File: config.mk
export PLATFORM = asap7
export DESIGN_NAME = program_counter
export DESIGN_NICKNAME = d
export VERILOG_FILES = /design/src/rtl/mosby_pkg.sv /design/src/rtl/branch_cond.sv /design/src/rtl/program_counter.sv
export SDC_FILE = /design/constraint.sdc
export NUM_CORES = 1
export LEC_CHECK = 0
export BUFFER_PORTS_ARGS = -buffer_cell BUFx3_ASAP7_75t_R
export CORE_ASPECT_RATIO = 0.7
export CORE_UTILIZATION = 54
export CORNER = TC
export CTS_CLUSTER_SIZE = 12
export DETAILED_ROUTE_END_ITERATION = 10
export PLACE_DENSITY = 0.79
export SLEW_MARGIN = 25
export SYNTH_ARGS = -nofsm -noshare
export SYNTH_HDL_FRONTEND = slang
export SYNTH_SLANG_ARGS = --single-unit
File: constraint.sdc
# times in ps, capacitances in fF
create_clock -name clk_1 -period 620 [get_ports clk_1]
set_clock_uncertainty 5 [all_clocks]
set_input_delay 124 -clock clk_1 [delete_from_list [all_inputs] [get_ports clk_1]]
set_output_delay 124 -clock clk_1 [all_outputs]
set_load 5 [all_outputs]
File: src/rtl/mosby_pkg.sv
// ============================================================================
// Module  : mosby_pkg
// Brief   : Shared codes for the mosby core: branch conditions, status bit
//           positions, ALU ops and operand-mux selects.
// Revision: 1.0 - initial release
// ============================================================================
`default_nettype none

package mosby_pkg;

    // Branch condition selects carried on branch_op
    localparam logic [2:0] c_op_bpl = 3'd0;
    localparam logic [2:0] c_op_bmi = 3'd1;
    localparam logic [2:0] c_op_bvc = 3'd2;
    localparam logic [2:0] c_op_bvs = 3'd3;
    localparam logic [2:0] c_op_bcc = 3'd4;
    localparam logic [2:0] c_op_bcs = 3'd5;
    localparam logic [2:0] c_op_bne = 3'd6;
    localparam logic [2:0] c_op_beq = 3'd7;

    // Bit positions within the NV-BDIZC status byte
    localparam logic [2:0] c_flag_n = 3'd7;
    localparam logic [2:0] c_flag_v = 3'd6;
    localparam logic [2:0] c_flag_z = 3'd1;
    localparam logic [2:0] c_flag_c = 3'd0;

    typedef enum logic [2:0] {
        ALU_ADD  = 3'd0,
        ALU_SUB  = 3'd1,
        ALU_AND  = 3'd2,
        ALU_OR   = 3'd3,
        ALU_XOR  = 3'd4,
        ALU_SHL  = 3'd5,
        ALU_SHR  = 3'd6,
        ALU_PASS = 3'd7
    } alu_op_t;

    typedef enum logic [1:0] {
        OPND_X   = 2'd0,
        OPND_Y   = 2'd1,
        OPND_SP  = 2'd2,
        OPND_IMM = 2'd3
    } opnd_sel_t;

    function automatic logic [15:0] sign_extend8(input logic [7:0] value);
        return {{8{value[7]}}, value};
    endfunction

endpackage

`default_nettype wire

File: src/rtl/branch_cond.sv
// ============================================================================
// Module  : branch_cond
// Brief   : Combinational branch-condition evaluation from branch_op + status.
// Revision: 1.0 - initial release
// ============================================================================
`default_nettype none

module branch_cond
    import mosby_pkg::*;
(
    input  logic [2:0] branch_op,
    input  logic [7:0] status,
    output logic       taken
);

    logic [2:0] w_flag_idx;

    // Ops come in pairs on one flag; bit 0 gives the flag value that branches.
    always_comb begin
        w_flag_idx = c_flag_n;
        case (branch_op[2:1])
            2'd0:    w_flag_idx = c_flag_n;
            2'd1:    w_flag_idx = c_flag_v;
            2'd2:    w_flag_idx = c_flag_c;
            2'd3:    w_flag_idx = c_flag_z;
            default: w_flag_idx = c_flag_n;
        endcase
    end

    assign taken = (status[w_flag_idx] == branch_op[0]);

endmodule

`default_nettype wire

File: src/rtl/program_counter.sv
// ============================================================================
// Module  : program_counter
// Brief   : 16-bit fetch address register with absolute jumps and relative
//           conditional branches, including a one-cycle page-cross fix-up.
// Revision: 1.0 - initial release
// ============================================================================
`default_nettype none

module program_counter
    import mosby_pkg::*;
#(
    parameter logic [15:0] RESET_PC = 16'h0000
) (
    input  logic        clk_1,
    input  logic        rst,
    input  logic        increment,
    input  logic        lower_byte,
    input  logic        branch_uncon,
    input  logic        branch_con,
    input  logic [2:0]  branch_op,
    input  logic [7:0]  status,
    input  logic [7:0]  data_in,
    output logic [15:0] pc,
    output logic        flush,
    output logic        stall
);

    localparam logic [0:0] c_st_run = 1'b0;
    localparam logic [0:0] c_st_fix = 1'b1;

    logic [0:0]  r_state;
    logic [0:0]  w_state_nxt;
    logic [15:0] r_pc;
    logic [15:0] w_pc_nxt;
    logic [7:0]  r_target_lo;
    logic [7:0]  w_target_lo_nxt;
    logic [7:0]  r_fix_hi;
    logic [7:0]  w_fix_hi_nxt;
    logic        r_flush;
    logic        w_flush_nxt;
    logic        r_stall;
    logic        w_stall_nxt;

    logic        w_cond_true;
    logic [15:0] w_base;
    logic [15:0] w_target;
    logic        w_page_cross;
    logic        w_branch_taken;

    branch_cond u_branch_cond (
        .branch_op (branch_op),
        .status    (status),
        .taken     (w_cond_true)
    );

    assign w_base         = r_pc + {15'd0, increment};
    assign w_target       = w_base + sign_extend8(data_in);
    assign w_page_cross   = (w_target[15:8] != w_base[15:8]);
    assign w_branch_taken = branch_con & ~branch_uncon & w_cond_true;

    // State register and datapath registers
    always_ff @(posedge clk_1) begin
        if (!rst) begin
            r_state     <= c_st_run;
            r_pc        <= RESET_PC;
            r_target_lo <= 8'h00;
            r_fix_hi    <= 8'h00;
            r_flush     <= 1'b0;
            r_stall     <= 1'b0;
        end else begin
            r_state     <= w_state_nxt;
            r_pc        <= w_pc_nxt;
            r_target_lo <= w_target_lo_nxt;
            r_fix_hi    <= w_fix_hi_nxt;
            r_flush     <= w_flush_nxt;
            r_stall     <= w_stall_nxt;
        end
    end

    // Next-state logic
    always_comb begin
        w_state_nxt = r_state;
        case (r_state)
            c_st_run: begin
                if (w_branch_taken && w_page_cross) begin
                    w_state_nxt = c_st_fix;
                end
            end
            c_st_fix: w_state_nxt = c_st_run;
            default:  w_state_nxt = c_st_run;
        endcase
    end

    // Next values for pc, target latch and the decoder handshakes
    always_comb begin
        w_pc_nxt        = r_pc;
        w_target_lo_nxt = r_target_lo;
        w_fix_hi_nxt    = r_fix_hi;
        w_flush_nxt     = 1'b0;
        w_stall_nxt     = 1'b0;
        case (r_state)
            c_st_run: begin
                if (lower_byte && !branch_uncon) begin
                    w_target_lo_nxt = data_in;
                end
                if (branch_uncon) begin
                    w_pc_nxt    = {data_in, r_target_lo};
                    w_flush_nxt = 1'b1;
                end else if (branch_con) begin
                    if (!w_branch_taken) begin
                        w_pc_nxt = w_base;
                    end else if (!w_page_cross) begin
                        w_pc_nxt    = w_target;
                        w_flush_nxt = 1'b1;
                    end else begin
                        // Low byte lands now; the high byte is patched in FIX.
                        w_pc_nxt     = {w_base[15:8], w_target[7:0]};
                        w_fix_hi_nxt = w_target[15:8];
                        w_stall_nxt  = 1'b1;
                    end
                end else begin
                    w_pc_nxt = w_base;
                end
            end
            c_st_fix: begin
                w_pc_nxt    = {r_fix_hi, r_pc[7:0]};
                w_flush_nxt = 1'b1;
            end
            default: begin
                w_pc_nxt = r_pc;
            end
        endcase
    end

    assign pc    = r_pc;
    assign flush = r_flush;
    assign stall = r_stall;

endmodule

`default_nettype wire

==> flow_summary.toml, run 1 <==
[cts]
clkLatencyLatePin_ps = 56
root_buffer = "BUFx4"
clkSlewWorstSetupHoldPaths_ps = 24
cts.path.max_buffers = 2
cts_tree = "built"
cts_setup_buffers = 0
ctsHoldBuffers = 0
htree_num_levels = 2
numCtsBuffers = 5
cts_sinks = 35
post_cts_resized = 0

[pwr]
p_leak_uw = 0.0427
p_sw_uw = 69.8
clockPowerShare_pct = 26.3
ir_drop_v = 0.00147
pwr-share-seq_pct = 36.6
combPwrFrac_pct = 37.1
swShare_pct = 32.7
internal-power_uw = 144
powerDensity_nw_per_um2 = 4210

[timing]
hold_violations = 0
setup_viol = 0
worst_pin_slew_ps = 136
period_needed_ps = 562
fmax_ghz = 1.78
slew_headroom_pct = 57.5
fin_tns_setup_ps = 0
timing.final.crit_share_pct = 90.6
whs_ps = 55.9
grt_setup_unrepaired = "false"
drv_slew = 0

[yosys]
yosysSeqAreaShare_pct = 22.0
synth_top_cell_by_area = "DFFHQNx1"
synth_seq_cells = 35
ys.warnings.count = 1
yosys.area.top_type_share_pct = 22.0
synth_cell_types = 34
synth_nets = 427
synthTopCellsByArea = "DFFHQNx1 (22%), XNOR2x2 (10%), OA211x2 (9.3%)"
syn_avg_cell_area_um2 = 0.116
syn_area_um2 = 46.3
syn_inst = 400

[die]
start_util_pct = 55.6
fp.dieW_um = 13.1
die_h_um = 9.75
dieArea_um2 = 127
core_um2 = 83.3
row_count = 28
pin_count = 43

[grt]
grt_overflow = 0
m3_usage_pct = 16.6
use_m4_pct = 3.20
grt_pass1_vias = 3343
grt-busiest-layer = "M2"
grt_pass1_wl_mm = 1.60
grt_max_degree = 36
grt_usage_pct = 9.58
use_m2_pct = 25.3

[cells_and_area]
area_delta_synth_final_pct = 9.44
diodes = 0
final_nets = 450
drive_gt1_share_pct = 38.5
final_common_cell = "INVx1"
final_cell_mix = "INVx1 (49), BUFx3 (43), OA211x2 (37)"
fillers = 460
final_area_um2 = 50.7

[worst_setup_path]
path_max_fanout = 6
cp-end-kind = "register"
worstSetupStartpointType = "register"
cp.required_ps = 660
worstSetupPathType = "reg -> reg"
crit_arrival_ps = 602

[flow_run]
maxCapViolCount = 0

[place]
dp_hpwl_um = 743
port_buffers = 38
place.gp.congestion = 0.579
place_area_um2 = 49.7

[routing]
ant_nets = 0
drc = 0
routed_wl_um = 990
firstDrtPassIters = 4
drt_iter0_drc = 112
wl_per_cell_um = 2.07
viasPerCell = 7.78
vias = 3728

[min_path]
hold_class = "reg -> reg"

[status]
status = "completed"
## cells in the mapped netlist
cell	count
XOR2x2	2
XNOR2x1	4
AOI221x1	1
OA31x2	1
AO221x1	3
INVx1	50
OR2x2	8
AND3x1	13
OR4x1	11
OAI21x1	9
AND2x2	17
DFFHQNx1	35
NAND3x1	1
OA211x2	37
AO22x1	2
OA22x2	1
AO32x1	4
BUFx3	1
FAx1	2
OR5x1	7
NAND2x1	35
BUFx2	25
AOI21x1	7
AND4x1	7
AOI22x1	1
AO21x1	24
XNOR2x2	29
AOI211x1	6
NOR2x1	12
OR3x1	22
NOR3x1	2
AND5x1	3
BUFx6f	1
OA21x2	17
## registers in the layout (all words and copies together) (netlist names)
register / count
flush: 1
pc: 16
r_fix_hi: 8
r_state: 1
r_target_lo: 8
stall: 1
## area by class of cell
type                    instances  area (µm²)  share of cell area (%)
clock buffers                   6       0.948                    1.87
clock inverters                 1      0.0729                   0.144
inverters                      50        2.20                    4.34
multi-input cells             288        31.9                    62.9
flip-flops and latches         35        10.2                    20.1
well taps                      56        1.63                    3.22
repair buffers                 43        3.76                    7.42
## per-layer routing
metal	share of wire (%)	up-vias	wire [µm]
M1	-	1438	-
M2	41	1998	409
M3	42	273	418
M4	15	19	146
M5	1.6	0	16
M6	0	0	0
M7	0	-	0
## path summary, 6_finish.rpt
path	startpoint	end	slack [ps]	cells after the start
worst max-delay path	pc[0]$_SDFFE_PN0N_	r_fix_hi[3]$_SDFFE_PN0P_	58	15
worst min-delay path	r_fix_hi[1]$_SDFFE_PN0P_	pc[9]$_SDFF_PN0_	56	1
worst max register to register	pc[0]$_SDFFE_PN0N_	r_fix_hi[3]$_SDFFE_PN0P_	58	15
worst min register to register	r_fix_hi[1]$_SDFFE_PN0P_	pc[9]$_SDFF_PN0_	56	1
## critical path: stages (launching register included)
cell and delay [ps]:
DFFHQNx1 75, NOR2x1 38, AO21x1 37, FAx1 33
INVx1 25, FAx1 35, INVx1 21, AND2x2 24
OA21x2 23, OR5x1 45, AO32x1 41, OA211x2 35
OR3x1 34, OR2x2 26, XOR2x2 32, AO21x1 18
## cell families (layout without fill, tap and decap cells)
kind of cell | count (synthesis) | in the layout | share of synthesized area (%)
adder cells (fa/ha/maj) | 2 | 2 | 0.881
AO/OA/AOI/OAI | 113 | 113 | 28.0
AND/OR/NAND/NOR | 138 | 138 | 27.7
XOR/XNOR | 35 | 35 | 12.2
flip-flops | 35 | 35 | 22.0
buffers and inverters | 77 | 100 | 9.16
## through the flow
stage / setup slack [ps] / std cells / utilization, % / power, µW
floorplan: 6.34 / 400 / - / 147
global placement: 6.09 / 472 / 59.6 / 159
detailed placement: 2.40 / 472 / 59.6 / 160
CTS: 61.0 / 479 / 60.9 / 213
global route: 39.1 / 479 / 60.9 / 219
finish: 58.5 / 479 / 60.9 / 214
## power groups by stage
stage	sequential, µW	combinational (µW)	clock (µW)
after floorplan	77.9	68.7	0
after global placement	80.8	78.0	0
after detailed placement	80.9	78.7	0
after CTS	78.1	79.0	56.1
after global routing	78.6	82.7	58.0
final	78.3	79.3	56.1
(Power assumes the default switching activity.)
==> run 2: changes to the inputs <==
- HOLD_SLACK_MARGIN: unset -> 15.0
- RECOVER_POWER: unset -> 50
==> run 2 against run 1 <==
Effect of this change:
- total power decreased by 0.44%
- routed wire length decreased by 0.20%
- combinational power decreased by 1%
- core utilization decreased by 0.30 points
- clock power about the same
- count of clock-buffer cells in the layout unchanged
==> flow_summary.toml, run 2 (synthesized netlist as in run 1, its figures left out) <==
[cells_and_area]
diodes = 0
fin_cells = 479
drive_gt1_share_pct = 38.5
final_common_cell = "INVx1"
final_nets = 450
area_delta_synth_final_pct = 8.91
largest_reg_flops = 16
utilization_pct = 60.6
final_cell_mix = "INVx1 (49), OA211x2 (37), NAND2x1 (35), DFFHQNx1 (35), XNOR2x2 (29)"

[grt]
grt_usage_pct = 9.58
grt_max_degree = 36
grt_pass1_wl_mm = 1.60
grt_pass1_vias = 3343
grt_overflow = 0

[cts]
clkLatencyLatePin_ps = 56
cts_tree = "built"
clkSlewWorstSetupHoldPaths_ps = 24
cts_setup_buffers = 0
cts_sinks = 35
root_buffer = "BUFx4"
htree_num_levels = 2
post_cts_resized = 0
numCtsBuffers = 5
ctsHoldBuffers = 0
cts.path.max_buffers = 2

[routing]
firstDrtPassIters = 3
routed_wl_um = 988
drt_iter0_drc = 91
drc = 0
vias = 3727
wl_m3_um = 421
m2Wirelength_um = 404
wl_per_cell_um = 2.06
dr.max_layer_used = "M5"
wl_m4_um = 146
ant_nets = 0
viasPerCell = 7.78

[pwr]
ir_drop_v = 0.00146
swShare_pct = 32.8
combPwrFrac_pct = 36.8
p_leak_uw = 0.0419
p_sw_uw = 69.7
pwr-share-seq_pct = 36.8
clockPowerShare_pct = 26.4
powerDensity_nw_per_um2 = 4220
internal-power_uw = 143
total_power_uw = 213

[worst_setup_path]
path_max_fanout = 6
cp-end-kind = "register"
crit_arrival_ps = 601
cp.required_ps = 660
worstSetupPathType = "reg -> reg"
worstSetupStartpointType = "register"

[die]
dieArea_um2 = 127
start_util_pct = 55.6
core_um2 = 83.3
pin_count = 43
die_h_um = 9.75
fp.dieW_um = 13.1
row_count = 28

[timing]
grt_setup_unrepaired = "false"
period_needed_ps = 560
worst_slack_ps = 59.8
hold_violations = 0
fmax_ghz = 1.79
setup_viol = 0
worst_pin_slew_ps = 138
drv_slew = 0
slew_headroom_pct = 56.9
fin_tns_setup_ps = 0
timing.final.crit_share_pct = 90.3

[min_path]
hold_class = "reg -> reg"

[place]
dp_hpwl_um = 743
port_buffers = 38
place.gp.congestion = 0.579
dp.cells = 472
pre_cts_ws_ps = 2.40

[flow_run]
maxCapViolCount = 0

[status]
status = "completed"
-- run 2: power groups by stage --
stage	registers [µW]	logic, µW	clock network (µW)
finish	78.3	78.3	56.1
global route	78.6	81.7	58.0
CTS	78.1	79.0	56.1
detailed placement	80.9	78.7	0
global placement	80.8	78.0	0
floorplan	77.9	68.7	0
-- run 2: cell type report --
type | instances | area, µm²
Fill cell | 465 | 32.8
Sequential cell | 35 | 10.2
Inverter | 50 | 2.20
Tap cell | 56 | 1.63
Clock inverter | 1 | 0.0729
Clock buffer | 6 | 0.948
Multi-Input combinational cell | 288 | 31.9
Timing Repair Buffer | 43 | 3.51
-- run 2: worst max-delay path, cell delays in order (launching register included) --
cell,delay [ps]
DFFHQNx1,76
NOR2x1,38
AO21x1,37
FAx1,32
INVx1,25
FAx1,35
INVx1,21
AND2x2,24
OA21x2,23
OR5x1,45
AO32x1,41
OA211x2,35
OR3x1,34
OR2x2,26
XOR2x2,32
AO21x1,18
-- run 2: worst paths after layout --
check / start / slack, ps / cells past startpoint / endpoint
worst max-delay path: pc[0]$_SDFFE_PN0N_ / 60 / 15 / r_fix_hi[3]$_SDFFE_PN0P_
worst min-delay path: r_fix_hi[1]$_SDFFE_PN0P_ / 56 / 1 / pc[9]$_SDFF_PN0_
worst max register to register: pc[0]$_SDFFE_PN0N_ / 60 / 15 / r_fix_hi[3]$_SDFFE_PN0P_
worst min register to register: r_fix_hi[1]$_SDFFE_PN0P_ / 56 / 1 / pc[9]$_SDFF_PN0_
-- run 2: through the flow --
step                hold slack, ps  cell area [µm²]
floorplan                     53.5             46.3
global placement              55.2             49.7
detailed placement            55.3             49.7
CTS                           56.1             50.7
global route                  59.6             50.4
finish                        56.0             50.4
-- run 2: routing by layer --
layer	global-route usage, %	vias to the layer above
M7	0	-
M6	0	0
M5	1.84	0
M4	3.20	21
M3	16.6	287
M2	25.3	1982
M1	-	1437
==> run 3: changes to the inputs <==
- BUFFER_PORTS_ARGS: -buffer_cell BUFx3_ASAP7_75t_R -> -buffer_cell BUFx4_ASAP7_75t_R
==> run 3 against run 2 <==
Effect of this change:
- first-iteration DRC count is 25% higher
- fmax rose by 0.88%
- global-route usage shrank 0.15 points
- flip-flop and latch count stayed put
- worst hold slack lost 2.3 ps
- combinational power grew 3%
- total power up 3.1%
- highest routed layer unchanged
==> flow_summary.toml, run 3 (synthesized netlist as in run 1, its figures left out) <==
[place]
dp_hpwl_um = 744
place.gp.congestion = 0.593
port_buffers = 38
dp.cells = 475

[cells_and_area]
final_nets = 453
area_delta_synth_final_pct = 11.5
drive_gt1_share_pct = 39.1
diodes = 0
fin_cells = 483
final_cell_mix = "INVx1 (49), BUFx4 (43), OA211x2 (37)"
final_common_cell = "INVx1"
largest_reg_flops = 16

[cts]
ctsHoldBuffers = 0
cts_setup_buffers = 0
numCtsBuffers = 5
root_buffer = "BUFx4"
cts_sinks = 35
cts_tree = "built"
clkSlewWorstSetupHoldPaths_ps = 24
post_cts_resized = 0
clkLatencyLatePin_ps = 56
cts.path.max_buffers = 2
htree_num_levels = 2

[die]
pin_count = 43
start_util_pct = 55.6
row_count = 28
core_um2 = 83.3
die_h_um = 9.75
fp.dieW_um = 13.1
dieArea_um2 = 127

[timing]
fmax_ghz = 1.80
hold_violations = 0
period_needed_ps = 555
grt_setup_unrepaired = "false"
setup_viol = 0
fin_tns_setup_ps = 0
timing.final.crit_share_pct = 89.6
drv_slew = 0
slew_headroom_pct = 41.8
worst_pin_slew_ps = 186

[worst_setup_path]
cp.required_ps = 661
cp-end-kind = "register"
reg2reg_depth = 15
crit_arrival_ps = 596
path_max_fanout = 6
worstSetupStartpointType = "register"
reg2reg_from = "pc[0]$_SDFFE_PN0N_"
reg2reg_slack_ps = 65
worstSetupPathType = "reg -> reg"
r2r_end = "r_fix_hi[3]$_SDFFE_PN0P_"

[grt]
grt_pass1_wl_mm = 1.57
grt_usage_pct = 9.43
grt_overflow = 0
grt_pass1_vias = 3270
grt_max_degree = 36

[pwr]
p_leak_uw = 0.0442
internal-power_uw = 148
swShare_pct = 32.3
combPwrFrac_pct = 36.6
pwr-share-seq_pct = 35.8
p_sw_uw = 70.8
clockPowerShare_pct = 27.6
powerDensity_nw_per_um2 = 4250
ir_drop_v = 0.00203

[routing]
ant_nets = 0
wl_per_cell_um = 2.01
routed_wl_um = 970
drt_iter0_drc = 114
vias = 3709
wl_m4_um = 136
viasPerCell = 7.68
m2Wirelength_um = 408
wl_m3_um = 413
drc = 0
firstDrtPassIters = 3

[status]
status = "completed"

[min_path]
hold_end = "pc[9]$_SDFF_PN0_"
hold_path_startpoint = "r_fix_hi[1]$_SDFFE_PN0P_"
hold_class = "reg -> reg"
hold_depth = 1

[flow_run]
maxCapViolCount = 0
run 3: cell types whose count changed in the layout (fill, tap and decap cells not counted):
cell,before,now
BUFx3,26,7
BUFx4f,0,1
INVx5,0,1
BUFx2,17,1
INVx3,1,0
BUFx4,5,43
run 3: worst max-delay path, stage by stage (launching register included):
cell	delay, ps
DFFHQNx1	76
NOR2x1	39
AO21x1	37
FAx1	31
INVx1	24
FAx1	32
INVx1	20
AND2x2	23
OA21x2	23
OR5x1	45
AO32x1	41
OA211x2	35
OR3x1	34
OR2x2	26
XOR2x2	32
AO21x1	18
run 3: worst max path at each step:
stage	start	cells after the start	slack, ps	endpoint
CTS	increment	17	67	r_fix_hi[3]$_SDFFE_PN0P_
floorplan	increment	17	6	r_fix_hi[3]$_SDFFE_PN0P_
global placement	increment	17	4	r_fix_hi[3]$_SDFFE_PN0P_
global route	pc[0]$_SDFFE_PN0N_	15	48	r_fix_hi[3]$_SDFFE_PN0P_
finish	pc[0]$_SDFFE_PN0N_	15	65	r_fix_hi[3]$_SDFFE_PN0P_
detailed placement	increment	17	3	r_fix_hi[3]$_SDFFE_PN0P_
run 3: stage by stage:
step	total power (µW)	utilization, %	cell area [µm²]	setup WS [ps]	hold WS, ps
finish	219	62.0	51.6	64.7	53.7
global route	225	62.0	51.6	47.9	56.8
CTS	219	62.0	51.7	66.5	55.4
detailed placement	161	60.6	50.5	2.52	54.9
global placement	160	60.6	50.5	3.95	55.1
floorplan	147	-	46.3	6.34	53.5
run 3: power groups by stage:
stage / Clock (µW) / Combinational (µW) / Sequential, µW
2_1_floorplan: 0 / 68.7 / 77.9
3_3_place_gp: 0 / 79.0 / 81.1
3_5_place_dp: 0 / 79.7 / 81.2
4_1_cts: 60.8 / 80.0 / 78.4
5_1_grt: 62.6 / 83.5 / 78.9
6_report: 60.6 / 80.3 / 78.5
run 3: routing by layer:
metal  track usage [%]  part of all wire [%]  up-vias
M2                25.3                    42     1992
M4                3.87                    14       16
M3                16.0                    43      256
M1                   -                     -     1445
M5                1.26                   1.1        0
M6                   0                     0        0
M7                   0                     0        -
run 3: cell type report:
cell class	instances	area, µm²
clock inverter	1	0.102
tap	56	1.63
fill	452	31.6
timing repair buffer	46	4.56
sequential	35	10.2
multi-input combinational	288	31.9
inverter	50	2.20
clock buffer	7	1.06
